The PDK used here is ASAP7 with modified .lib files: the timing, capacitance and power values were changed, while the .lef, .gds and wire RC files are unchanged. All results below are for the modified .lib, and differ from what the original PDK gives.

<file path="src/rtl/vx_tcu_drl_norm_round.sv">
// Normalize, RNE-round and pack the TCU DRL accumulator sum into fp32, or zero-extend it in integer mode.
// Latency: 3 cycles (S1 magnitude, S2 normalize, S3 round/pack into the output register).
// Backpressure: one global enable (~valid_out | ready_out) freezes every stage; ready_in mirrors it.
module vx_tcu_drl_norm_round #(
    parameter int N = 5,
    parameter int W = 25 + $clog2(N) + 1
) (
    input  logic         clk,
    input  logic         reset_n,
    input  logic         valid_in,
    output logic         ready_in,
    input  logic [W-1:0] sig_in,
    input  logic [7:0]   exp_in,
    input  logic         fmt_sel,
    output logic         valid_out,
    input  logic         ready_out,
    output logic [31:0]  result,
    output logic [2:0]   flags
);

    localparam int LZW = $clog2(W + 1);

    typedef struct packed {
        logic         sign;
        logic         fmt;
        logic [7:0]   exp;
        logic [W-1:0] mag;
    } s1_t;

    typedef struct packed {
        logic         sign;
        logic         fmt;
        logic         zero;
        logic [9:0]   e_pre;
        logic [W-1:0] norm;
    } s2_t;

    logic en;
    logic v1, v2;
    s1_t  s1, s1_d;
    s2_t  s2, s2_d;

    assign en       = ~valid_out | ready_out;
    assign ready_in = en;

    function automatic logic [LZW-1:0] lzc_f(input logic [W-1:0] x);
        lzc_f = LZW'(W);
        // Ascending scan: the highest set bit is the last to overwrite.
        for (int i = 0; i < W; i++) begin
            if (x[i]) lzc_f = LZW'(W - 1 - i);
        end
    endfunction

    // S1: sign/magnitude split; integer beats carry the raw word in the mag field.
    always_comb begin
        s1_d      = '0;
        s1_d.sign = sig_in[W-1] & ~fmt_sel;
        s1_d.fmt  = fmt_sel;
        s1_d.exp  = exp_in;
        s1_d.mag  = (fmt_sel | ~sig_in[W-1]) ? sig_in : -sig_in;
    end

    always_ff @(posedge clk or negedge reset_n) begin
        if (!reset_n) begin
            v1 <= 1'b0;
            s1 <= '0;
        end else if (en) begin
            v1 <= valid_in;
            s1 <= s1_d;
        end
    end

    // S2: normalize so the leading one lands in bit W-1.
    logic [LZW-1:0] lz;

    always_comb begin
        lz         = lzc_f(s1.mag);
        s2_d       = '0;
        s2_d.sign  = s1.sign;
        s2_d.fmt   = s1.fmt;
        s2_d.zero  = (s1.mag == '0) | (s1.exp == 8'd0);
        s2_d.e_pre = 10'(s1.exp) + 10'(W - 24) - 10'(lz);
        s2_d.norm  = s1.fmt ? s1.mag : (s1.mag << lz);
    end

    always_ff @(posedge clk or negedge reset_n) begin
        if (!reset_n) begin
            v2 <= 1'b0;
            s2 <= '0;
        end else if (en) begin
            v2 <= v1;
            s2 <= s2_d;
        end
    end

    // S3: round to nearest even, then classify overflow / FTZ underflow / zero.
    logic [22:0] mant;
    logic        guard, sticky, rnd;
    logic [23:0] mant_inc;
    logic [9:0]  e_rnd;
    logic [31:0] int_word;
    logic [31:0] res_d;
    logic [2:0]  flg_d;

    generate
        if (W >= 32) begin : g_int_trunc
            assign int_word = s2.norm[31:0];
        end else begin : g_int_zext
            assign int_word = {{(32 - W){1'b0}}, s2.norm};
        end
    endgenerate

    always_comb begin
        mant     = s2.norm[W-2 -: 23];
        guard    = s2.norm[W-25];
        sticky   = |s2.norm[W-26:0];
        rnd      = guard & (sticky | mant[0]);
        mant_inc = {1'b0, mant} + {23'd0, rnd};
        e_rnd    = s2.e_pre + {9'd0, mant_inc[23]};
        res_d    = '0;
        flg_d    = '0;
        if (s2.fmt) begin
            res_d = int_word;
        end else if (s2.zero) begin
            res_d = '0;
        end else if ($signed(e_rnd) >= 10'sd255) begin
            res_d = {s2.sign, 8'hFF, 23'h0};
            flg_d = 3'b101;
        end else if ($signed(e_rnd) <= 10'sd0) begin
            res_d = {s2.sign, 31'h0};
            flg_d = 3'b011;
        end else begin
            res_d = {s2.sign, e_rnd[7:0], mant_inc[22:0]};
            flg_d = {2'b00, guard | sticky};
        end
    end

    always_ff @(posedge clk or negedge reset_n) begin
        if (!reset_n) begin
            valid_out <= 1'b0;
            result    <= '0;
            flags     <= '0;
        end else if (en) begin
            valid_out <= v2;
            result    <= res_d;
            flags     <= flg_d;
        end
    end

endmodule

</file>
<file path="config.mk">
export PLATFORM = asap7
export DESIGN_NAME = vx_tcu_drl_norm_round
export DESIGN_NICKNAME = d
export VERILOG_FILES = /design/src/rtl/vx_tcu_drl_norm_round.sv
export SDC_FILE = /design/constraint.sdc
export NUM_CORES = 1
export LEC_CHECK = 0
export BC_NLDM_LIB_FILES = /design/modified/asap7sc7p5t_AO_RVT_FF_nldm_211120.lib /design/modified/asap7sc7p5t_INVBUF_RVT_FF_nldm_220122.lib /design/modified/asap7sc7p5t_OA_RVT_FF_nldm_211120.lib /design/modified/asap7sc7p5t_SIMPLE_RVT_FF_nldm_211120.lib /design/modified/asap7sc7p5t_SEQ_RVT_FF_nldm_220123.lib
export BUFFER_PORTS_ARGS = -buffer_cell BUFx2_ASAP7_75t_R
export CAP_MARGIN = 5
export CORE_MARGIN = 2
export CORE_UTILIZATION = 30
export CORNER = BC
export CTS_BUF_LIST = BUFx8_ASAP7_75t_R BUFx16f_ASAP7_75t_R
export DETAILED_ROUTE_END_ITERATION = 8
export GPL_TIMING_DRIVEN = 0
export PLACE_DENSITY = 0.56
export SETUP_SLACK_MARGIN = 50.0
export SLEW_MARGIN = 20
export SYNTH_ARGS = -nofsm -noshare
export SYNTH_HDL_FRONTEND = slang
export SYNTH_SLANG_ARGS = --single-unit
</file>
<file path="constraint.sdc">
# times in ps, capacitances in fF
create_clock -name clk -period 515 [get_ports clk]
set_clock_uncertainty 10 [all_clocks]
set_input_delay 51.5 -clock clk [delete_from_list [all_inputs] [get_ports clk]]
set_output_delay 51.5 -clock clk [all_outputs]
set_load 2 [all_outputs]
</file>
<file path="asap7_excerpts/config.mk">
# Some lines of asap7/config.mk
# The design's config.mk overrides what is set with ?=.
export DONT_USE_CELLS          = *x1p*_ASAP7* *xp*_ASAP7*
export DONT_USE_CELLS          += SDF* ICG*
export IO_PLACER_H             ?= M4
export IO_PLACER_V             ?= M5
export PLACE_DENSITY ?= 0.60
export MIN_ROUTING_LAYER       ?= M2
export MIN_CLK_ROUTING_LAYER   ?= M4
export MAX_ROUTING_LAYER       ?= M7
</file>
<file path="asap7_excerpts/tech.lef">
# Some lines of asap7/lef/asap7_tech_1x_201209.lef
LAYER M2
  TYPE ROUTING ;
  DIRECTION HORIZONTAL ;
  WIDTH 0.018 ;
  PITCH 0.045 0.036 ;
END M2
LAYER M3
  TYPE ROUTING ;
  DIRECTION VERTICAL ;
  PITCH 0.036 ;
  WIDTH 0.018 ;
END M3
LAYER M4
  TYPE ROUTING ;
  DIRECTION HORIZONTAL ;
  PITCH 0.048 ;
  WIDTH 0.024 ;
END M4
LAYER M5
  TYPE ROUTING ;
  DIRECTION VERTICAL ;
  PITCH 0.048 ;
  WIDTH 0.024 ;
END M5
LAYER M6
  TYPE ROUTING ;
  DIRECTION HORIZONTAL ;
  PITCH 0.064 ;
  WIDTH 0.032 ;
END M6
LAYER M7
  TYPE ROUTING ;
  DIRECTION VERTICAL ;
  PITCH 0.064 ;
  WIDTH 0.032 ;
  TYPE ROUTING ;
  DIRECTION VERTICAL ;
END M7
# Some lines of asap7/lef/asap7sc7p5t_28_R_1x_220121a.lef
SITE asap7sc7p5t
  CLASS CORE ;
  SIZE 0.054 BY 0.270 ;
END asap7sc7p5t
</file>
<file path="asap7_excerpts/setRC.tcl">
# Some lines of asap7/setRC.tcl
# Resistance in kohm and capacitance in fF, per um of wire. Final timing uses extracted values instead.
set_layer_rc -layer M2 -resistance 4.62311E-02 -capacitance 1.84542E-01
set_layer_rc -layer M3 -resistance 3.63251E-02 -capacitance 1.53955E-01
set_layer_rc -layer M4 -resistance 2.03083E-02 -capacitance 1.89434E-01
set_layer_rc -layer M5 -resistance 1.93005E-02 -capacitance 1.71593E-01
set_layer_rc -layer M6 -resistance 1.18619E-02 -capacitance 1.76146E-01
set_layer_rc -layer M7 -resistance 1.25311E-02 -capacitance 1.47030E-01
set_wire_rc -signal -resistance 3.23151E-02 -capacitance 1.73323E-01
set_wire_rc -clock -resistance 5.13971E-02 -capacitance 1.44549E-01
</file>
<file path="asap7_excerpts/modified/cells.lib">
/* Modified .lib (not the original ASAP7 values) */
/* An excerpt, not the whole library; the values are the modified ones that the flow read. It holds,
   for a selection of cell families, the type with the most instances after synthesis (run 1). It
   also covers part of the worst setup path after synthesis (run 1). Delay tables are given for some
   arcs of that path, cut to the rows and columns near its slews and loads. Of an arc's conditions,
   only those that set its delay on the path are kept. Further tables are examples, with their first
   few index points only. All files have the units and conditions of the first. Everything else is
   left out. */
/* /design/modified/asap7sc7p5t_AO_RVT_FF_nldm_211120.lib (modified) */
library (asap7sc7p5t_AO_RVT_FF_nldm_211120) {
  delay_model : table_lookup;
  capacitive_load_unit (1,ff);
  leakage_power_unit : "1pW";
  time_unit : "1ps";
  voltage_unit : "1V";
  input_threshold_pct_fall : 50;
  input_threshold_pct_rise : 50;
  nom_voltage : 0.77;
  output_threshold_pct_fall : 50;
  output_threshold_pct_rise : 50;
  slew_lower_threshold_pct_fall : 10;
  slew_lower_threshold_pct_rise : 10;
  slew_upper_threshold_pct_fall : 90;
  slew_upper_threshold_pct_rise : 90;
  lu_table_template (delay_template_7x7_x1) {
    variable_1 : input_net_transition;
    variable_2 : total_output_net_capacitance;
  }
  power_lut_template (power_template_7x7_x1) {
    variable_1 : input_transition_time;
    variable_2 : total_output_net_capacitance;
  }
  cell (AO21x1_ASAP7_75t_R) {
    area : 0.08748;
    leakage_power () {
      value : 174.692;
    }
    pin (Y) {
      direction : output;
      function : "(A1 * A2) + (B)";
      max_capacitance : 46.08;
      internal_power () {
        related_pin : "B";
        when : "(!A1 * !A2)";
        rise_power (power_template_7x7_x1) {
          index_1 ("5, 10");
          index_2 ("0.72, 1.44, 2.88");
          values ( \
            "0.0722465, 0.0756453, 0.0785929", \
            "0.0687776, 0.0715743, 0.0746251" \
          );
        }
      }
    }
    pin (A1) {
      direction : input;
      capacitance : 0.663409;
    }
    pin (A2) {
      direction : input;
      capacitance : 0.678565;
    }
    pin (B) {
      direction : input;
      capacitance : 0.678875;
    }
  }
  cell (AO221x1_ASAP7_75t_R) {
    area : 0.1458;
    pin (Y) {
      direction : output;
      function : "(A1 * A2) + (B1 * B2) + (C)";
      max_capacitance : 46.08;
      timing () {
        related_pin : "B1";
        timing_sense : positive_unate;
        timing_type : combinational;
        when : "(A1 * !A2 * B2 * !C)";
        cell_rise (delay_template_7x7_x1) {
          index_1 ("10, 20");
          index_2 ("0.72, 1.44");
          values ( \
            "15.7305, 17.9639", \
            "18.1445, 20.3712" \
          );
        }
      }
    }
    pin (A1) {
      direction : input;
      capacitance : 0.561106;
    }
    pin (A2) {
      direction : input;
      capacitance : 0.524527;
    }
    pin (B1) {
      direction : input;
      capacitance : 0.610365;
    }
    pin (B2) {
      direction : input;
      capacitance : 0.575217;
    }
    pin (C) {
      direction : input;
      capacitance : 0.571821;
    }
  }
}
/* /design/modified/asap7sc7p5t_INVBUF_RVT_FF_nldm_220122.lib (modified) */
library (asap7sc7p5t_INVBUF_RVT_FF_nldm_211120) {
  lu_table_template (delay_template_7x7_x1) {
    variable_1 : input_net_transition;
    variable_2 : total_output_net_capacitance;
  }
  cell (BUFx2_ASAP7_75t_R) {
    area : 0.0729;
    leakage_power () {
      value : 160.91;
    }
    pin (Y) {
      direction : output;
      function : "A";
      max_capacitance : 92.16;
    }
    pin (A) {
      direction : input;
      capacitance : 0.478945;
    }
  }
  cell (BUFx3_ASAP7_75t_R) {
    area : 0.08748;
    pin (Y) {
      direction : output;
      function : "A";
      max_capacitance : 92.16;
      timing () {
        related_pin : "A";
        timing_sense : positive_unate;
        timing_type : combinational;
        cell_rise (delay_template_7x7_x1) {
          index_1 ("20, 40");
          index_2 ("5.76, 11.52");
          values ( \
            "18.9668, 23.8624", \
            "22.3763, 27.3577" \
          );
        }
      }
    }
    pin (A) {
      direction : input;
      capacitance : 0.575616;
    }
  }
  cell (INVx1_ASAP7_75t_R) {
    area : 0.04374;
    leakage_power () {
      value : 48.9243;
    }
    pin (Y) {
      direction : output;
      function : "!A";
      max_capacitance : 46.08;
      timing () {
        related_pin : "A";
        timing_sense : negative_unate;
        timing_type : combinational;
        cell_rise (delay_template_7x7_x1) {
          index_1 ("5, 10");
          index_2 ("0.72, 1.44, 2.88");
          values ( \
            "5.25102, 7.24765, 11.1574", \
            "6.74533, 8.94786, 12.84" \
          );
        }
      }
    }
    pin (A) {
      direction : input;
      capacitance : 0.656367;
    }
  }
}
/* /design/modified/asap7sc7p5t_OA_RVT_FF_nldm_211120.lib (modified) */
library (asap7sc7p5t_OA_RVT_FF_nldm_211120) {
  lu_table_template (delay_template_7x7_x1) {
    variable_1 : input_net_transition;
    variable_2 : total_output_net_capacitance;
  }
  power_lut_template (power_template_7x7_x1) {
    variable_1 : input_transition_time;
    variable_2 : total_output_net_capacitance;
  }
  cell (OA21x2_ASAP7_75t_R) {
    area : 0.10206;
    leakage_power () {
      value : 291.247;
    }
    pin (Y) {
      direction : output;
      function : "(A1 * B) + (A2 * B)";
      max_capacitance : 92.16;
      timing () {
        related_pin : "B";
        timing_sense : positive_unate;
        timing_type : combinational;
        when : "(A1 * !A2)";
        cell_rise (delay_template_7x7_x1) {
          index_1 ("5, 10, 20");
          index_2 ("1.44, 2.88");
          values ( \
            "14.923, 17.2698", \
            "15.7676, 18.113", \
            "17.4171, 19.7591" \
          );
        }
      }
      internal_power () {
        related_pin : "B";
        when : "(!A1 * A2)";
        rise_power (power_template_7x7_x1) {
          index_1 ("5, 10, 20");
          index_2 ("1.44, 2.88");
          values ( \
            "0.170247, 0.178126", \
            "0.165621, 0.172977", \
            "0.161892, 0.167155" \
          );
        }
      }
    }
    pin (A1) {
      direction : input;
      capacitance : 0.531787;
    }
    pin (A2) {
      direction : input;
      capacitance : 0.557701;
    }
    pin (B) {
      direction : input;
      capacitance : 0.547236;
    }
  }
}
/* /design/modified/asap7sc7p5t_SIMPLE_RVT_FF_nldm_211120.lib (modified) */
library (asap7sc7p5t_SIMPLE_RVT_FF_nldm_250407) {
  lu_table_template (delay_template_7x7) {
    variable_1 : input_net_transition;
    variable_2 : total_output_net_capacitance;
  }
  cell (AND2x2_ASAP7_75t_R) {
    area : 0.08748;
    cell_leakage_power : 142.568;
    leakage_power () {
      value : 142.568;
    }
    pin (Y) {
      direction : output;
      function : "(A * B)";
      max_capacitance : 92.16;
      timing () {
        related_pin : "A";
        timing_sense : positive_unate;
        timing_type : combinational;
        cell_fall (delay_template_7x7) {
          index_1 ("10, 20");
          index_2 ("1.44, 2.88, 5.76");
          values ( \
            "13.3567, 15.1843, 18.2946", \
            "16.0507, 17.8792, 20.9928" \
          );
        }
      }
    }
    pin (A) {
      direction : input;
      capacitance : 0.497664;
    }
    pin (B) {
      direction : input;
      capacitance : 0.50777;
    }
  }
  cell (FAx1_ASAP7_75t_R) {
    area : 0.20412;
    cell_leakage_power : 183.242;
    leakage_power () {
      value : 183.242;
    }
    pin (CON) {
      direction : output;
      function : "(!A * !B) + (!A * !CI) + (!B * !CI)";
      max_capacitance : 46.08;
      timing () {
        related_pin : "A";
        timing_sense : negative_unate;
        timing_type : combinational;
        cell_rise (delay_template_7x7) {
          index_1 ("5, 10");
          index_2 ("0.72, 1.44, 2.88");
          values ( \
            "18.8218, 23.8868, 33.9056", \
            "20.6365, 25.7186, 35.7671" \
          );
        }
      }
    }
    pin (SN) {
      direction : output;
      function : "(A * B * !CI) + (A * !B * CI) + (!A * B * CI) + (!A * !B * !CI)";
      max_capacitance : 46.08;
    }
    pin (A) {
      direction : input;
      capacitance : 1.73679;
    }
    pin (B) {
      direction : input;
      capacitance : 1.90568;
    }
    pin (CI) {
      direction : input;
      capacitance : 1.4036;
    }
  }
  cell (NAND2x1_ASAP7_75t_R) {
    area : 0.08748;
    cell_leakage_power : 117.567;
    leakage_power () {
      value : 117.567;
    }
    pin (Y) {
      direction : output;
      function : "(!A) + (!B)";
      max_capacitance : 46.08;
      timing () {
        related_pin : "A";
        timing_sense : negative_unate;
        timing_type : combinational;
        cell_rise (delay_template_7x7) {
          index_1 ("5, 10, 20");
          index_2 ("0.72, 1.44");
          values ( \
            "8.84063, 11.1232", \
            "10.7091, 13.0053", \
            "14.0155, 16.7476" \
          );
        }
      }
    }
    pin (A) {
      direction : input;
      capacitance : 1.31636;
    }
    pin (B) {
      direction : input;
      capacitance : 1.31827;
    }
  }
  cell (NOR2x1_ASAP7_75t_R) {
    area : 0.08748;
    cell_leakage_power : 58.2586;
    leakage_power () {
      value : 58.2586;
    }
    pin (Y) {
      direction : output;
      function : "(!A * !B)";
      max_capacitance : 46.08;
    }
    pin (A) {
      direction : input;
      capacitance : 1.00228;
    }
    pin (B) {
      direction : input;
      capacitance : 1.01585;
    }
  }
  cell (NOR3x1_ASAP7_75t_R) {
    area : 0.16038;
    pin (Y) {
      direction : output;
      function : "(!A * !B * !C)";
      max_capacitance : 46.08;
      timing () {
        related_pin : "A";
        timing_sense : negative_unate;
        timing_type : combinational;
        cell_rise (delay_template_7x7) {
          index_1 ("5, 10");
          index_2 ("2.88, 5.76");
          values ( \
            "12.6866, 20.3998", \
            "14.0819, 21.8301" \
          );
        }
      }
    }
    pin (A) {
      direction : input;
      capacitance : 1.32041;
    }
    pin (B) {
      direction : input;
      capacitance : 1.28477;
    }
    pin (C) {
      direction : input;
      capacitance : 1.24862;
    }
  }
  cell (OR3x1_ASAP7_75t_R) {
    area : 0.08748;
    cell_leakage_power : 84.4558;
    leakage_power () {
      value : 84.4558;
    }
    pin (Y) {
      direction : output;
      function : "(A) + (B) + (C)";
      max_capacitance : 46.08;
      timing () {
        related_pin : "B";
        timing_sense : positive_unate;
        timing_type : combinational;
        cell_fall (delay_template_7x7) {
          index_1 ("10, 20");
          index_2 ("0.72, 1.44, 2.88");
          values ( \
            "23.1133, 26.0292, 30.8777", \
            "25.6213, 28.5348, 33.3937" \
          );
        }
      }
    }
    pin (A) {
      direction : input;
      capacitance : 0.732138;
    }
    pin (B) {
      direction : input;
      capacitance : 0.686769;
    }
    pin (C) {
      direction : input;
      capacitance : 0.72382;
    }
  }
  cell (TIEHIx1_ASAP7_75t_R) {
    area : 0.04374;
    cell_leakage_power : 1.08971;
    leakage_power () {
      value : 1.08971;
    }
    pin (H) {
      direction : output;
      function : "1";
    }
  }
  cell (XOR2x2_ASAP7_75t_R) {
    area : 0.16038;
    cell_leakage_power : 228.694;
    leakage_power () {
      value : 228.694;
    }
    pin (Y) {
      direction : output;
      function : "(A * !B) + (!A * B)";
      max_capacitance : 92.16;
      timing () {
        related_pin : "A";
        timing_sense : non_unate;
        timing_type : combinational;
        cell_rise (delay_template_7x7) {
          index_1 ("5, 10");
          index_2 ("1.44, 2.88, 5.76");
          values ( \
            "33.7981, 37.5807, 44.0198", \
            "35.945, 39.7336, 46.1714" \
          );
        }
      }
    }
    pin (A) {
      direction : input;
      capacitance : 0.796661;
    }
    pin (B) {
      direction : input;
      capacitance : 0.865392;
    }
  }
}
/* /design/modified/asap7sc7p5t_SEQ_RVT_FF_nldm_220123.lib (modified) */
library (asap7sc7p5t_SEQ_RVT_FF_nldm_220123) {
  lu_table_template (delay_template_7x7) {
    variable_1 : input_net_transition;
    variable_2 : total_output_net_capacitance;
  }
  power_lut_template (passive_power_template_7x1) {
    variable_1 : input_transition_time;
  }
  cell (DFFASRHQNx1_ASAP7_75t_R) {
    area : 0.37908;
    leakage_power () {
      value : 320.327;
    }
    pin (QN) {
      direction : output;
      function : "IQN";
      max_capacitance : 46.08;
      timing () {
        related_pin : "CLK";
        timing_sense : non_unate;
        timing_type : rising_edge;
        cell_fall (delay_template_7x7) {
          index_1 ("5, 10");
          index_2 ("2.88, 5.76");
          values ( \
            "62.6538, 75.5625", \
            "64.7146, 77.6194" \
          );
        }
      }
    }
    pin (CLK) {
      direction : input;
      capacitance : 0.508184;
      internal_power () {
        when : "(!D * !RESETN * !SETN * !QN)";
        rise_power (passive_power_template_7x1) {
          index_1 ("5, 10, 20");
          values ( \
            "0.30105, 0.296694, 0.292475" \
          );
        }
      }
    }
    pin (D) {
      direction : input;
      capacitance : 0.629663;
    }
    pin (RESETN) {
      direction : input;
      capacitance : 0.810938;
    }
    pin (SETN) {
      direction : input;
      capacitance : 1.1761;
    }
    ff (IQN,IQNN) {
      clear : "!SETN";
      clocked_on : "CLK";
      next_state : "!D";
      preset : "!RESETN";
    }
  }
}
</file>
Results with the modified .lib:
# ---- Word level (Yosys, flattened, before mapping)
# Index checks and enable logic that the tools add are counted.
dict set report totals {
  ff_bits 119
  input_bits 42
  out_inout_bits 37
  wordCells 74
}
dict set report op_classes {
  addsub 5
  order_cmp 2
  n_shift 1
  muxes 39
  bitwise 10
  reduce_logical 3
}
# op count
set op_table {}
lappend op_table {{$mux 5} 28}
lappend op_table {{$mux 32} 2}
lappend op_table {{$mux 31} 2}
lappend op_table {{$mux 29} 2}
lappend op_table {{$logic_not 29->1} 1}
lappend op_table {{$neg 29->29} 1}
lappend op_table {{$shl 29x5->29} 1}
lappend op_table {{$add 23x1->24} 1}
lappend op_table {{$add 10x1->10} 1}
lappend op_table {{$ge 10x9->1 const B} 1}
lappend op_table {{$le 10x1->1 const B} 1}
lappend op_table {{$sub 9x5->10} 1}
lappend op_table {{$add 8x3->9 const B} 1}
lappend op_table {{$mux 3} 3}
lappend op_table {{$logic_not 8->1} 1}
lappend op_table {{$or 1x1->1} 5}
lappend op_table {{$reduce_or 4->1} 1}
lappend op_table {{$not 1->1} 3}
lappend op_table {{$and 1x1->1} 2}
lappend op_table {{$mux 2} 1}
lappend op_table {{$mux 1} 1}

# ---- Depth between registers and ports, before layout
# Gate-level depths: netlist (run 1).
dict set report logic_depth {
  depth_word 31
  depth_mapped 17
  ltp_nobuf 15
}

# ---- Worst setup path after synthesis (run 1)
# Ideal clock, no wire load.
dict set report synth_path {
  kind {reg2reg}
  startpoint {register s2 (netlist bit int_word[6])}
  endpoint {register result[9]}
  setup_time_ps 19.6
  arrival_time_ps 420.6
  required_time_ps 485.4
  path_slack_ps 64.9
  stages_incl_launch_ff 12
  path_buffers 1
  period_less_slack_ps 450.1
  path_cell_list {DFFASRHQNx1 OR5x1 OR5x1 OR5x1 OR5x1 OR3x1 OR3x1 AND2x2 NOR3x1 BUFx3 AO221x1 OA21x2}
}
dict set report synth_between {
  elab_chain_len 7
  elab_cells_between_ends 8
  cone_classes {add/sub (2); order compare (2); mux (4)}
}
# item line
set synth_rtl {}
lappend synth_rtl {{start, declared} 41} ;# s2_t s2, s2_d;
lappend synth_rtl {{start signal, assigned} 89} ;# s2 <= '0;
lappend synth_rtl {{start signal, assigned} 92} ;# s2 <= s2_d;
lappend synth_rtl {{$add 23x1->24 (*)} 118} ;# mant_inc = {1'b0, mant} + {23'd0, rnd};
lappend synth_rtl {{$add 10x1->10} 119} ;# e_rnd = s2.e_pre + {9'd0, mant_inc[23]};
lappend synth_rtl {{$le 10x1->1} 129} ;# end else if ($signed(e_rnd) <= 10'sd0) begin
lappend synth_rtl {{$mux 31} 129}
lappend synth_rtl {{$mux 31 (*)} 126} ;# end else if ($signed(e_rnd) >= 10'sd255) begin
lappend synth_rtl {{$mux 32 (*)} 124} ;# end else if (s2.zero) begin
lappend synth_rtl {{$mux 32 (*)} 122} ;# if (s2.fmt) begin
lappend synth_rtl {{end signal, assigned} 145} ;# result <= res_d;
lappend synth_rtl {{end, declared} 17} ;# output logic [31:0] result,
# Every way passes the cells marked *; elsewhere a longest branch is shown, timed or not.
# A chain may end at the register's enable or synchronous reset.

# ---- Final worst setup path (run 1)
dict set report layout_path {
  startpoint {register s2 (netlist bit guard)}
  endpoint {register result[15]}
}
dict set report layout_between {
  elab_chain_len 8
  elab_cells_between_ends 9
  cone_classes {add/sub (2); order compare (2); mux (4); bitwise (1)}
}
# item line
set layout_rtl {}
lappend layout_rtl {{$and 1x1->1 (*)} 117} ;# rnd = guard & (sticky | mant[0]);
lappend layout_rtl {{$add 23x1->24 (*)} 118}
lappend layout_rtl {{$add 10x1->10} 119}
lappend layout_rtl {{$le 10x1->1} 129}
lappend layout_rtl {{$mux 31} 129}
lappend layout_rtl {{$mux 31 (*)} 126}
lappend layout_rtl {{$mux 32 (*)} 124}
lappend layout_rtl {{$mux 32 (*)} 122}
# Marks and branches as above.

# ---- Use of the excerpt's cells after synthesis (run 1)
# lib_cell count total_area_um2
set synth_cell_usage {}
lappend synth_cell_usage {DFFASRHQNx1 119 45.111}
lappend synth_cell_usage {AO21x1 117 10.235}
lappend synth_cell_usage {BUFx2 106 7.727}
lappend synth_cell_usage {INVx1 89 3.893}
lappend synth_cell_usage {OA21x2 81 8.267}
lappend synth_cell_usage {OR3x1 62 5.424}
lappend synth_cell_usage {NAND2x1 57 4.986}
lappend synth_cell_usage {AND2x2 43 3.762}
lappend synth_cell_usage {AO221x1 35 5.103}
lappend synth_cell_usage {NOR2x1 35 3.062}
lappend synth_cell_usage {XOR2x2 30 4.811}
lappend synth_cell_usage {BUFx3 4 0.350}
lappend synth_cell_usage {FAx1 2 0.408}
lappend synth_cell_usage {NOR3x1 2 0.321}
lappend synth_cell_usage {TIEHIx1 1 0.044}
lappend synth_cell_usage {{types not in the excerpt (30)} 291 36.217}
lappend synth_cell_usage {total 1074 139.720}

# ---- Slew, load and delay along the worst setup path after synthesis (run 1)
# Ideal clock, no wire load.
dict set report synth_path_start {
  kind {reg2reg}
  launch_clock_arrival_ps 0.0
}
# lib_cell pins edge_in_out input_transition_ps fanout load_cap_fF arc_delay_ps
set synth_path_arcs {}
lappend synth_path_arcs {DFFASRHQNx1 CLK->QN rise->fall 0.0 5 4.23 66.7}
lappend synth_path_arcs {OR5x1 C->Y fall->fall 44.5 5 3.69 53.8}
lappend synth_path_arcs {OR5x1 D->Y fall->fall 30.6 4 3.10 50.2}
lappend synth_path_arcs {OR5x1 D->Y fall->fall 27.5 5 3.49 51.1}
lappend synth_path_arcs {OR5x1 E->Y fall->fall 29.5 7 5.20 57.1}
lappend synth_path_arcs {OR3x1 C->Y fall->fall 38.8 3 1.82 32.5}
lappend synth_path_arcs {OR3x1 B->Y fall->fall 16.5 2 1.02 25.9}
lappend synth_path_arcs {AND2x2 A->Y fall->fall 11.5 5 3.43 16.2}
lappend synth_path_arcs {NOR3x1 A->Y fall->rise 9.7 6 3.63 16.0}
lappend synth_path_arcs {BUFx3 A->Y rise->rise 28.7 10 6.09 20.7}
lappend synth_path_arcs {AO221x1 B1->Y rise->rise 14.6 1 0.55 16.3}
lappend synth_path_arcs {OA21x2 B->Y rise->rise 7.6 1 0.63 14.0}
dict set report synth_capture {
  arrival_time_ps 420.6
  required_time_ps 485.4
  path_slack_ps 64.9
}

Results with the modified .lib:
==> results.py, run 1 <==
metrics = {
    "routing": {
        "detail_route.vias_per_cell": 7.69,
        "route.vias.total": 11383,
        "drt_iter0_markers": 374,
        "routed_wl_um": 3950,
        "post-route-drc-count": 0,
        "per_cell_routed_wire_length_um": 2.67,
        "final_antenna_net_count": 0,
        "detailedRoute.firstPassIterationCount": 4,
    },
    "clocking": {
        "clock_tree_from_tritoncts": "built",
        "tritoncts.num_buffers": 17,
        "root_buffer": "BUFx8",
        "numClockSinks": 119,
        "path_clk_slew_ps": 10,
        "ctsHtreeMaxLevel": 4,
        "clk-insertion-delay-late_ps": 54,
        "cts_buffer_depth": 2,
    },
    "power_and_ir_drop": {
        "power.share.switching": 0.456,
        "clock_power_share": 0.194,
        "p_seq_frac": 0.255,
        "vdd.ir_drop.worst_mv": 4.41,
        "power_report.internal_total_mw": 1.20,
        "power.static_leakage_nw": 158,
        "switchingPower_mw": 1.01,
        "power_after_layout_mw": 2.21,
        "pwr-share-comb": 0.551,
        "power_density_mw_per_mm2": 13400,
    },
    "floorplanning": {
        "placementRows": 79,
        "starting_density_of_the_core": 0.305,
        "die_x_um": 25.6,
        "floorplan.die_area_um2": 654,
        "core_um2": 458,
        "floorplan.die.height_um": 25.6,
        "design.portCount": 79,
    },
    "grt": {
        "first_global_vias": 9775,
        "grt_max_degree": 45,
        "groute.usage.overall": 0.0713,
        "grt_remaining_overflow": 0,
        "grt_first_pass_wirelength_um": 5820,
    },
    "place": {
        "routabilityCongestion": 0.616,
        "hpwl_after_detailed_placement_um": 3130,
        "buffer_ports.inserted": 78,
        "preCtsSetupSlack_ps": 26.1,
    },
    "timing": {
        "final_total_negative_setup_slack_ps": 0,
        "setup_viol_count_final": 0,
        "f_max_mhz": 2190,
        "fin_crit_sh": 0.887,
        "rsz0062_at_grt": "false",
        "worst_slew_pin_slew_ps": 106,
        "max_slew_violation_count": 0,
        "timing.max_slew.rel_slack": 0.669,
        "fin_ws_ps": 58.1,
        "fin_crit_ps": 457,
        "finalHoldViolations": 0,
    },
    "logic_synthesis": {
        "syn_area_per_cell_um2": 0.130,
        "ys_seq_area_frac": 0.323,
        "post_synth_inst_count": 1074,
        "synth_cell_types": 45,
        "async_reset_ff_frac": 1.00,
        "synthesis.yosys.warnings": 1,
        "dominantRegCellSynth": "DFFASRHQNx1",
        "synthesis.area_um2": 140,
        "ffs_latches_synth": 119,
    },
    "critical_path": {
        "worst-setup-path-type": "flop to flop",
        "critical_path.max_fanout": 10,
        "setup.worst_path.start_class": "flop",
        "critPathRequiredTime_ps": 550,
        "critPathCaptureType": "flop",
        "crit_path_arrival_time_ps": 492,
    },
    "layout": {
        "antenna_diode_count": 0,
        "nFillCells": 2264,
        "flow.area_growth_from_synthesis_pct": 17.7,
        "post-route-util": 0.359,
        "final_layout_size_suffix_gt1_frac": 0.406,
        "finish.net_count": 1355,
    },
    "min_path": {
        "hold_class": "input port to asynchronous set/reset pin",
    },
    "flow_run": {
        "drv.max_cap_violation_count": 0,
    },
    "outcome": {
        "status": "complete, no violations",
    },
}
layer usage:
| metal | wire, um | global-route usage | vias up |
|---|---|---|---|
| M7 | 0 | 0 | - |
| M2 | 1700 | 0.178 | 6490 |
| M4 | 335 | 0.0184 | 61 |
| M1 | - | - | 4174 |
| M3 | 1850 | 0.138 | 658 |
| M5 | 66 | 0.0133 | 0 |
| M6 | 0 | 0 | 0 |
cells by family (layout without fill, tap and decap cells):
group                      Yosys count  after routing  share of synthesized area
DFF                                119            119                      0.323
xor gates and xnor gates            60             60                     0.0690
buffers and inverters              200            331                     0.0865
and+or+nand+nor                    288            288                      0.191
adders and majority gates            3              3                    0.00386
other                                1            119                   0.000313
AOI/OAI and AO/OA                  403            403                      0.326
repair_timing:
action	in CTS	in global routing
setup endpoints to repair	24	16
hold buffers	11	0
gates cloned	0	0
hold endpoints to repair	51	0
gates resized for setup	1	0
pin swaps	1	2
setup buffers	4	5
critical path: stages, from the launching register on:
cell and delay, ps:
DFFASRHQNx1 50, BUFx3 20, OR5x1 47, OR5x1 50
OR5x1 42, OR5x2 59, NOR2x1 14, XNOR2x2 42
NAND2x1 22, NOR3x1 26, BUFx3 24, AO32x1 21
OA21x2 15
cell usage after synthesis (2+ instances only):
library cell  instances  area (um^2)
OAI22x1               2        0.292
AO221x1              35         5.10
NOR2x1               35         3.06
AO211x2               4        0.933
NAND2x1              57         4.99
AOI221x1              8         1.63
FAx1                  2        0.408
XNOR2x2              29         4.65
AO32x1               11         1.28
OR3x2                 2        0.204
AO31x2                2        0.467
BUFx3                 4        0.350
NOR3x1                2        0.321
OA33x2                2        0.292
BUFx2               106         7.73
OR4x1                 5        0.510
OR3x4                 3        0.394
AND2x2               43         3.76
NAND3x1               5        0.802
AOI211x1              3        0.525
OAI21x1              51         5.95
OA21x2               81         8.27
INVx1                89         3.89
DFFASRHQNx1         119         45.1
OA211x2              71         8.28
AND3x1               23         2.01
OA22x2                2        0.292
AO21x1              117         10.2
XOR2x2               30         4.81
AOI21x1               9         1.05
AND5x1                5        0.583
OA31x2                2        0.437
AND4x1               13         1.33
OR3x1                62         5.42
OR2x2                19         1.66
OR5x1                12         1.40
final timing paths:
path                       cells after the start  slack [ps]        from          to
setup / recovery                              12          58       guard  result[15]
hold / removal                                 2           2     reset_n    flags[2]
setup reg to reg                              12          58       guard  result[15]
hold reg to reg                                1          40  result[27]  result[27]
max in group asynchronous                      3         404     reset_n      s1[17]
min in group clk                               2           3     fmt_sel      s1[37]
final cells by class:
cell class	count	area, um^2	share of cell area
multi-input combinational	754	82.5	0.502
sequential	119	45.1	0.274
buffer	111	8.19	0.0498
timing repair buffer	100	7.93	0.0482
clock buffer	20	6.12	0.0372
tie	119	5.21	0.0317
tap	158	4.61	0.0280
inverter	89	3.89	0.0237
clock inverter	11	0.860	0.00523
state kept, by name (all words and copies together) (netlist names):
signal and cells:
flags 3, guard 1, int_word 28, result 32, s1 39, s2 13
v1 1, v2 1, valid_out 1
cell usage in the layout, fill, tap and decap left out, drive strengths merged, types with 35 or more instances in the layout:
| master | synthesis | final |
|---|---|---|
| OR3 | 67 | 67 |
| OA211 | 71 | 71 |
| BUF | 111 | 231 |
| INV | 89 | 100 |
| AND2 | 44 | 44 |
| NAND2 | 57 | 57 |
| OA21 | 81 | 81 |
| AO21 | 117 | 117 |
| TIEHI | 1 | 119 |
| NOR2 | 35 | 35 |
| DFFASRHQN | 119 | 119 |
| AO221 | 35 | 35 |
| OAI21 | 51 | 51 |
power by group through the flow:
stage / Sequential [mW] / Combinational (mW) / Clock (mW)
after floorplan: 0.554 / 0.977 / 0
after global placement: 0.575 / 1.19 / 0
after detailed placement: 0.575 / 1.20 / 0
after CTS: 0.564 / 1.21 / 0.434
after global routing: 0.573 / 1.28 / 0.447
final: 0.565 / 1.22 / 0.428
through the flow:
| stage | cell area, um^2 | hold slack (ps) | instances |
|---|---|---|---|
| 2_1_floorplan | 145 | 18.8 | 1192 |
| 3_3_place_gp | 155 | 39.3 | 1428 |
| 5_1_grt | 164 | 1.02 | 1481 |
| 3_5_place_dp | 156 | 40.0 | 1430 |
| 4_1_cts | 164 | 0.240 | 1476 |
| 6_report | 164 | 1.76 | 1481 |
Note: power is estimated with default switching activity, not from simulation.
==> inputs of run 2 (changes only) <==
TNS_END_PERCENT = 10   (was default)
clock period = 437 ps   (was 515 ps; I/O delays follow)
Results with the modified .lib:
==> results.py, run 2 (synthesis gave the netlist of run 1 again) <==
metrics = {
    "floorplanning": {
        "die_x_um": 25.6,
        "starting_density_of_the_core": 0.305,
        "floorplan.die_area_um2": 654,
        "placementRows": 79,
        "floorplan.die.height_um": 25.6,
        "core_um2": 458,
        "design.portCount": 79,
    },
    "critical_path": {
        "rrSetupSlack_ps": 25,
        "critical_path.max_fanout": 10,
        "critical_path.slowest_cell": "OR5x2",
        "crit_chain": "BUFx3 > OR5x1 > OR5x1 > OR5x1 > OR5x2 > OR3x1 > OR3x1 > AND2x4 > NOR3x2 > BUFx6f > AO221x1 > OA21x2",
        "critical_path.reg2reg.endpoint": "result[22]",
        "crit_path_max_incr_delay_ps": 53,
        "crit_path_arrival_time_ps": 433,
        "critical_register_to_register_path_startpoint": "int_word[5]",
        "critPathCaptureType": "flop",
        "r2r_cells": 12,
        "critPathRequiredTime_ps": 458,
        "critPathMostFrequentCell": "OR5x1",
        "worst-setup-path-type": "flop to flop",
        "setup.worst_path.start_class": "flop",
    },
    "clocking": {
        "clk-insertion-delay-late_ps": 53,
        "root_buffer": "BUFx8",
        "path_clk_slew_ps": 9,
        "ctsHtreeMaxLevel": 4,
        "tritoncts.num_buffers": 17,
        "numClockSinks": 119,
        "cts_buffer_depth": 2,
        "clock_tree_from_tritoncts": "built",
    },
    "timing": {
        "timing.max_slew.rel_slack": 0.698,
        "setup_viol_count_final": 0,
        "max_slew_violation_count": 0,
        "whs_ps": 4.52,
        "rsz0062_at_grt": "true",
        "fin_crit_ps": 412,
        "worst_slew_pin_slew_ps": 96.7,
        "f_max_mhz": 2430,
        "finalHoldViolations": 0,
        "fin_crit_sh": 0.944,
    },
    "min_path": {
        "hold_path.startpoint": "ready_out",
        "holdPathEnd": "int_word[8]",
        "hold_path_depth": 3,
        "hold_class": "input port to flop",
    },
    "flow_run": {
        "drv.max_cap_violation_count": 0,
    },
    "grt": {
        "first_global_vias": 10156,
        "grt_remaining_overflow": 0,
        "groute.usage.overall": 0.0730,
        "grt_first_pass_wirelength_um": 5960,
        "grt_max_degree": 43,
    },
    "routing": {
        "route.vias.total": 11555,
        "detail_route.wirelength.m2_um": 1660,
        "per_cell_routed_wire_length_um": 2.63,
        "post-route-drc-count": 0,
        "routed_wl_um": 4030,
        "top_layer": "M5",
        "m4_length_um": 409,
        "drt_iter0_markers": 354,
        "final_antenna_net_count": 0,
        "route.m3.wl_um": 1920,
        "detail_route.vias_per_cell": 7.54,
        "detailedRoute.firstPassIterationCount": 4,
    },
    "power_and_ir_drop": {
        "vdd.ir_drop.worst_mv": 6.12,
        "power_density_mw_per_mm2": 15900,
        "power_after_layout_mw": 2.72,
        "power.static_leakage_nw": 168,
    },
    "layout": {
        "flip_flop_count_of_the_largest_register_all_copies_and_words_added": 39,
        "nFillCells": 2265,
        "most_frequent_standard_cell_in_the_layout_excluding_fill_and_tap_cells": "BUFx2",
        "antenna_diode_count": 0,
        "finish.net_count": 1406,
        "layout_common_cells": "BUFx2, DFFASRHQNx1, TIEHIx1",
        "final_layout_size_suffix_gt1_frac": 0.431,
        "top_register": "s1",
        "final-instance-count-excl-fill": 1533,
        "flow.area_growth_from_synthesis_pct": 22.0,
    },
    "place": {
        "dpl.cell_count": 1430,
        "hpwl_after_detailed_placement_um": 3120,
        "buffer_ports.inserted": 78,
        "routabilityCongestion": 0.625,
    },
    "outcome": {
        "status": "complete, no violations",
    },
}
[run 2: area by class of cell]
cell class	count	area, um^2	area share
Buffer	111	8.66	0.0508
Clock buffer	23	6.79	0.0398
Clock inverter	9	1.12	0.00658
Inverter	89	3.89	0.0228
Multi-Input combinational cell	754	82.9	0.486
Sequential cell	119	45.1	0.265
Tap cell	158	4.61	0.0270
Tie cell	119	5.21	0.0305
Timing Repair Buffer	151	12.3	0.0719
[run 2: how the worst max path moves through the flow]
stage                     start  depth (start not counted)  slack [ps]         end
CTS                 int_word[5]                         12          18  result[14]
finish              int_word[5]                         12          25  result[22]
global placement    int_word[6]                         11         -32  result[14]
global route        int_word[5]                         12          18  result[22]
detailed placement  int_word[6]                         11         -31  result[14]
floorplan           int_word[8]                         11           5   result[9]
[run 2: stage by stage]
| stage | setup TNS (ps) | area [um^2] | utilization | setup slack, ps |
|---|---|---|---|---|
| after detailed placement | -665 | 156 | 0.341 | -30.8 |
| after CTS | 0 | 168 | 0.366 | 17.5 |
| after global placement | -706 | 155 | 0.339 | -32.2 |
| after global routing | 0 | 171 | 0.372 | 17.7 |
| after floorplan | 0 | 145 | - | 4.51 |
| final | 0 | 171 | 0.372 | 24.6 |
[run 2: what timing repair did]
action / in CTS / in global routing
hold endpoints to repair: 54 / 0
hold buffers: 24 / 0
pin swaps: 10 / 11
setup endpoints to repair: 43 / 44
setup buffers: 19 / 28
resized for setup: 19 / 6
gates cloned: 0 / 0
[run 2: metal layers]
metal,track usage,vias up
M2,0.178,6527
M4,0.0214,45
M6,0,0
M3,0.145,706
M7,0,-
M5,0.0102,0
M1,-,4277
[run 2: worst max-delay path, delay by kind of cell, from the launching register on]
kind                   cells  cell delay [ps]
buffers and inverters      2               31
and+or+nand+nor            8              264
AOI/OAI and AO/OA          2               31
DFF                        1               51
[run 2: power breakdown]
part / leakage, nW / internal, mW / switching, mW
registers: 23.2 / 0.556 / 0.104
logic: 132 / 0.610 / 0.897
clock network: 13.7 / 0.329 / 0.220
==> inputs of run 3 (changes only) <==
BUFFER_PORTS_ARGS = default   (was -buffer_cell BUFx2_ASAP7_75t_R)
CORE_MARGIN = 1.2   (was 2)
DONT_BUFFER_PORTS = 1   (was default)
MAX_ROUTING_LAYER = M5   (was default)
PLACE_DENSITY = 0.54   (was 0.56)
Results with the modified .lib:
==> results.py, run 3 (synthesis gave the netlist of run 1 again) <==
metrics = {
    "outcome": {
        "status": "finished with violations",
        "failed_checks": "hold timing",
    },
    "power_and_ir_drop": {
        "pwr-share-comb": 0.556,
        "switchingPower_mw": 1.19,
        "power_density_mw_per_mm2": 15800,
        "vdd.ir_drop.worst_mv": 6.06,
        "clock_power_share": 0.192,
        "power.static_leakage_nw": 162,
        "power_report.internal_total_mw": 1.43,
        "p_seq_frac": 0.251,
        "power.share.switching": 0.454,
    },
    "layout": {
        "antenna_diode_count": 0,
        "regArea_um2": 45.1,
        "multi_input_area_um2": 82.9,
        "final_layout_size_suffix_gt1_frac": 0.412,
        "nFillCells": 2277,
        "flow.area_growth_from_synthesis_pct": 18.8,
        "flip_flop_count_of_the_largest_register_all_copies_and_words_added": 39,
        "layout_common_cells": "BUFx2, DFFASRHQNx1, TIEHIx1",
        "most_frequent_standard_cell_in_the_layout_excluding_fill_and_tap_cells": "BUFx2",
        "top_register": "s1",
        "finish.instance_area_um2": 166,
        "finish.net_count": 1362,
    },
    "critical_path": {
        "critical-path-top-delay-family": "simple AND/OR/NAND/NOR gates",
        "crit_path_arrival_time_ps": 445,
        "critical_path.max_fanout": 10,
        "crit_path_max_incr_delay_ps": 52,
        "critPathRequiredTime_ps": 473,
        "cp.buffers_inverters": 2,
        "setup.worst_path.start_class": "flop",
        "critical_path.slowest_cell": "OR5x2",
        "critPathMostFrequentCell": "OR5x1",
        "crit_chain": "BUFx3 > OR5x1 > OR5x1 > OR5x1 > OR5x2 > NOR2x1 > XNOR2x2 > NAND2x2 > NOR3x2 > BUFx6f > AO32x1 > OA21x2",
        "startpoint": "guard",
        "critical_register_to_register_path_startpoint": "guard",
        "critPathCaptureType": "flop",
        "worst-setup-path-type": "flop to flop",
    },
    "routing": {
        "detail_route.wirelength.m2_um": 1690,
        "per_cell_routed_wire_length_um": 2.72,
        "route.vias.total": 11264,
        "m4_length_um": 377,
        "post-route-drc-count": 0,
        "final_antenna_net_count": 0,
        "top_layer": "M5",
        "route.m3.wl_um": 1910,
        "routed_wl_um": 4050,
        "detail_route.vias_per_cell": 7.56,
        "detailedRoute.firstPassIterationCount": 4,
        "drt_iter0_markers": 257,
    },
    "grt": {
        "grt_max_degree": 112,
        "first_global_vias": 10002,
        "grt_first_pass_wirelength_um": 6010,
        "grt_remaining_overflow": 0,
        "groute.usage.overall": 0.109,
    },
    "clocking": {
        "tritoncts.num_buffers": 17,
        "path_clk_slew_ps": 9,
        "cts_buffer_depth": 2,
        "ctsHtreeMaxLevel": 4,
        "clk-insertion-delay-late_ps": 56,
        "numClockSinks": 119,
        "clock_tree_from_tritoncts": "built",
        "root_buffer": "BUFx8",
    },
    "place": {
        "hpwl_after_detailed_placement_um": 3080,
        "buffer_ports.inserted": 0,
        "routabilityCongestion": 0.699,
        "detailed_place.area_um2": 150,
    },
    "floorplanning": {
        "starting_density_of_the_core": 0.305,
        "placementRows": 79,
        "die_x_um": 24.0,
        "floorplan.die.height_um": 24.0,
        "core_um2": 458,
        "floorplan.die_area_um2": 575,
        "design.portCount": 79,
    },
    "timing": {
        "finalHoldViolations": 1,
        "rsz0062_at_grt": "true",
        "f_max_mhz": 2440,
        "timing.max_slew.rel_slack": 0.274,
        "fin_crit_sh": 0.936,
        "fin_crit_ps": 409,
        "whs_ps": -0.631,
        "setup_viol_count_final": 0,
        "max_slew_violation_count": 0,
        "final_total_negative_setup_slack_ps": 0,
        "worst_slew_pin_slew_ps": 232,
    },
    "min_path": {
        "hold_class": "input port to asynchronous set/reset pin",
    },
    "flow_run": {
        "drv.max_cap_violation_count": 0,
    },
}
run 3: what timing repair did:
item	4_1_cts	5_1_grt
pin swaps	15	8
hold buffers	58	4
hold endpoints to repair	153	3
endpoints found under the setup margin	42	39
setup buffers	36	9
run 3: power by group through the flow:
stage	combinational, mW	clock [mW]	sequential, mW
floorplan	1.16	0	0.653
global placement	1.35	0	0.677
detailed placement	1.35	0	0.678
CTS	1.43	0.510	0.666
global route	1.53	0.527	0.668
finish	1.46	0.504	0.659
run 3: cell type report:
cell class	instances	share of cell area
sequential	119	0.272
clock buffer	21	0.0371
inverter	89	0.0235
tap	158	0.0278
clock inverter	11	0.00518
timing repair buffer	107	0.0519
tie	119	0.0314
buffer	111	0.0518
multi-input combinational	754	0.499
run 3: worst paths after layout:
kind / to / slack [ps] / cells past startpoint
max: result[10] / 28 / 12
min: s2[36] / -0.6 / 3
max reg2reg: result[10] / 28 / 12
min reg2reg: result[27] / 39 / 1
max in group asynchronous: result[13] / 348 / 3
min in group clk: s1[24] / 2 / 2
run 3: metrics by stage:
stage	hold slack [ps]	power (mW)	util	instances	worst slack, ps
after CTS	0.0686	2.61	0.360	1476	28.0
after floorplan	11.0	1.81	-	1192	4.51
after detailed placement	17.4	2.03	0.327	1350	-34.3
final	-0.631	2.62	0.362	1489	28.0
after global placement	17.6	2.03	0.327	1350	-33.4
after global routing	0.0996	2.72	0.362	1489	21.9
run 3: layer usage:
metal,GRT usage,up-vias
M6,-,0
M2,0.208,6349
M5,0.0146,0
M3,0.163,672
M7,-,-
M1,-,4189
M4,0.0234,54
run 3: worst register-to-register path, stage by stage (launching register included):
cell         delay [ps]
DFFASRHQNx1          50
BUFx3                15
OR5x1                40
OR5x1                43
OR5x1                42
OR5x2                53
NOR2x1               14
XNOR2x2              44
NAND2x2              19
NOR3x2               16
BUFx6f               18
AO32x1               21
OA21x2               16
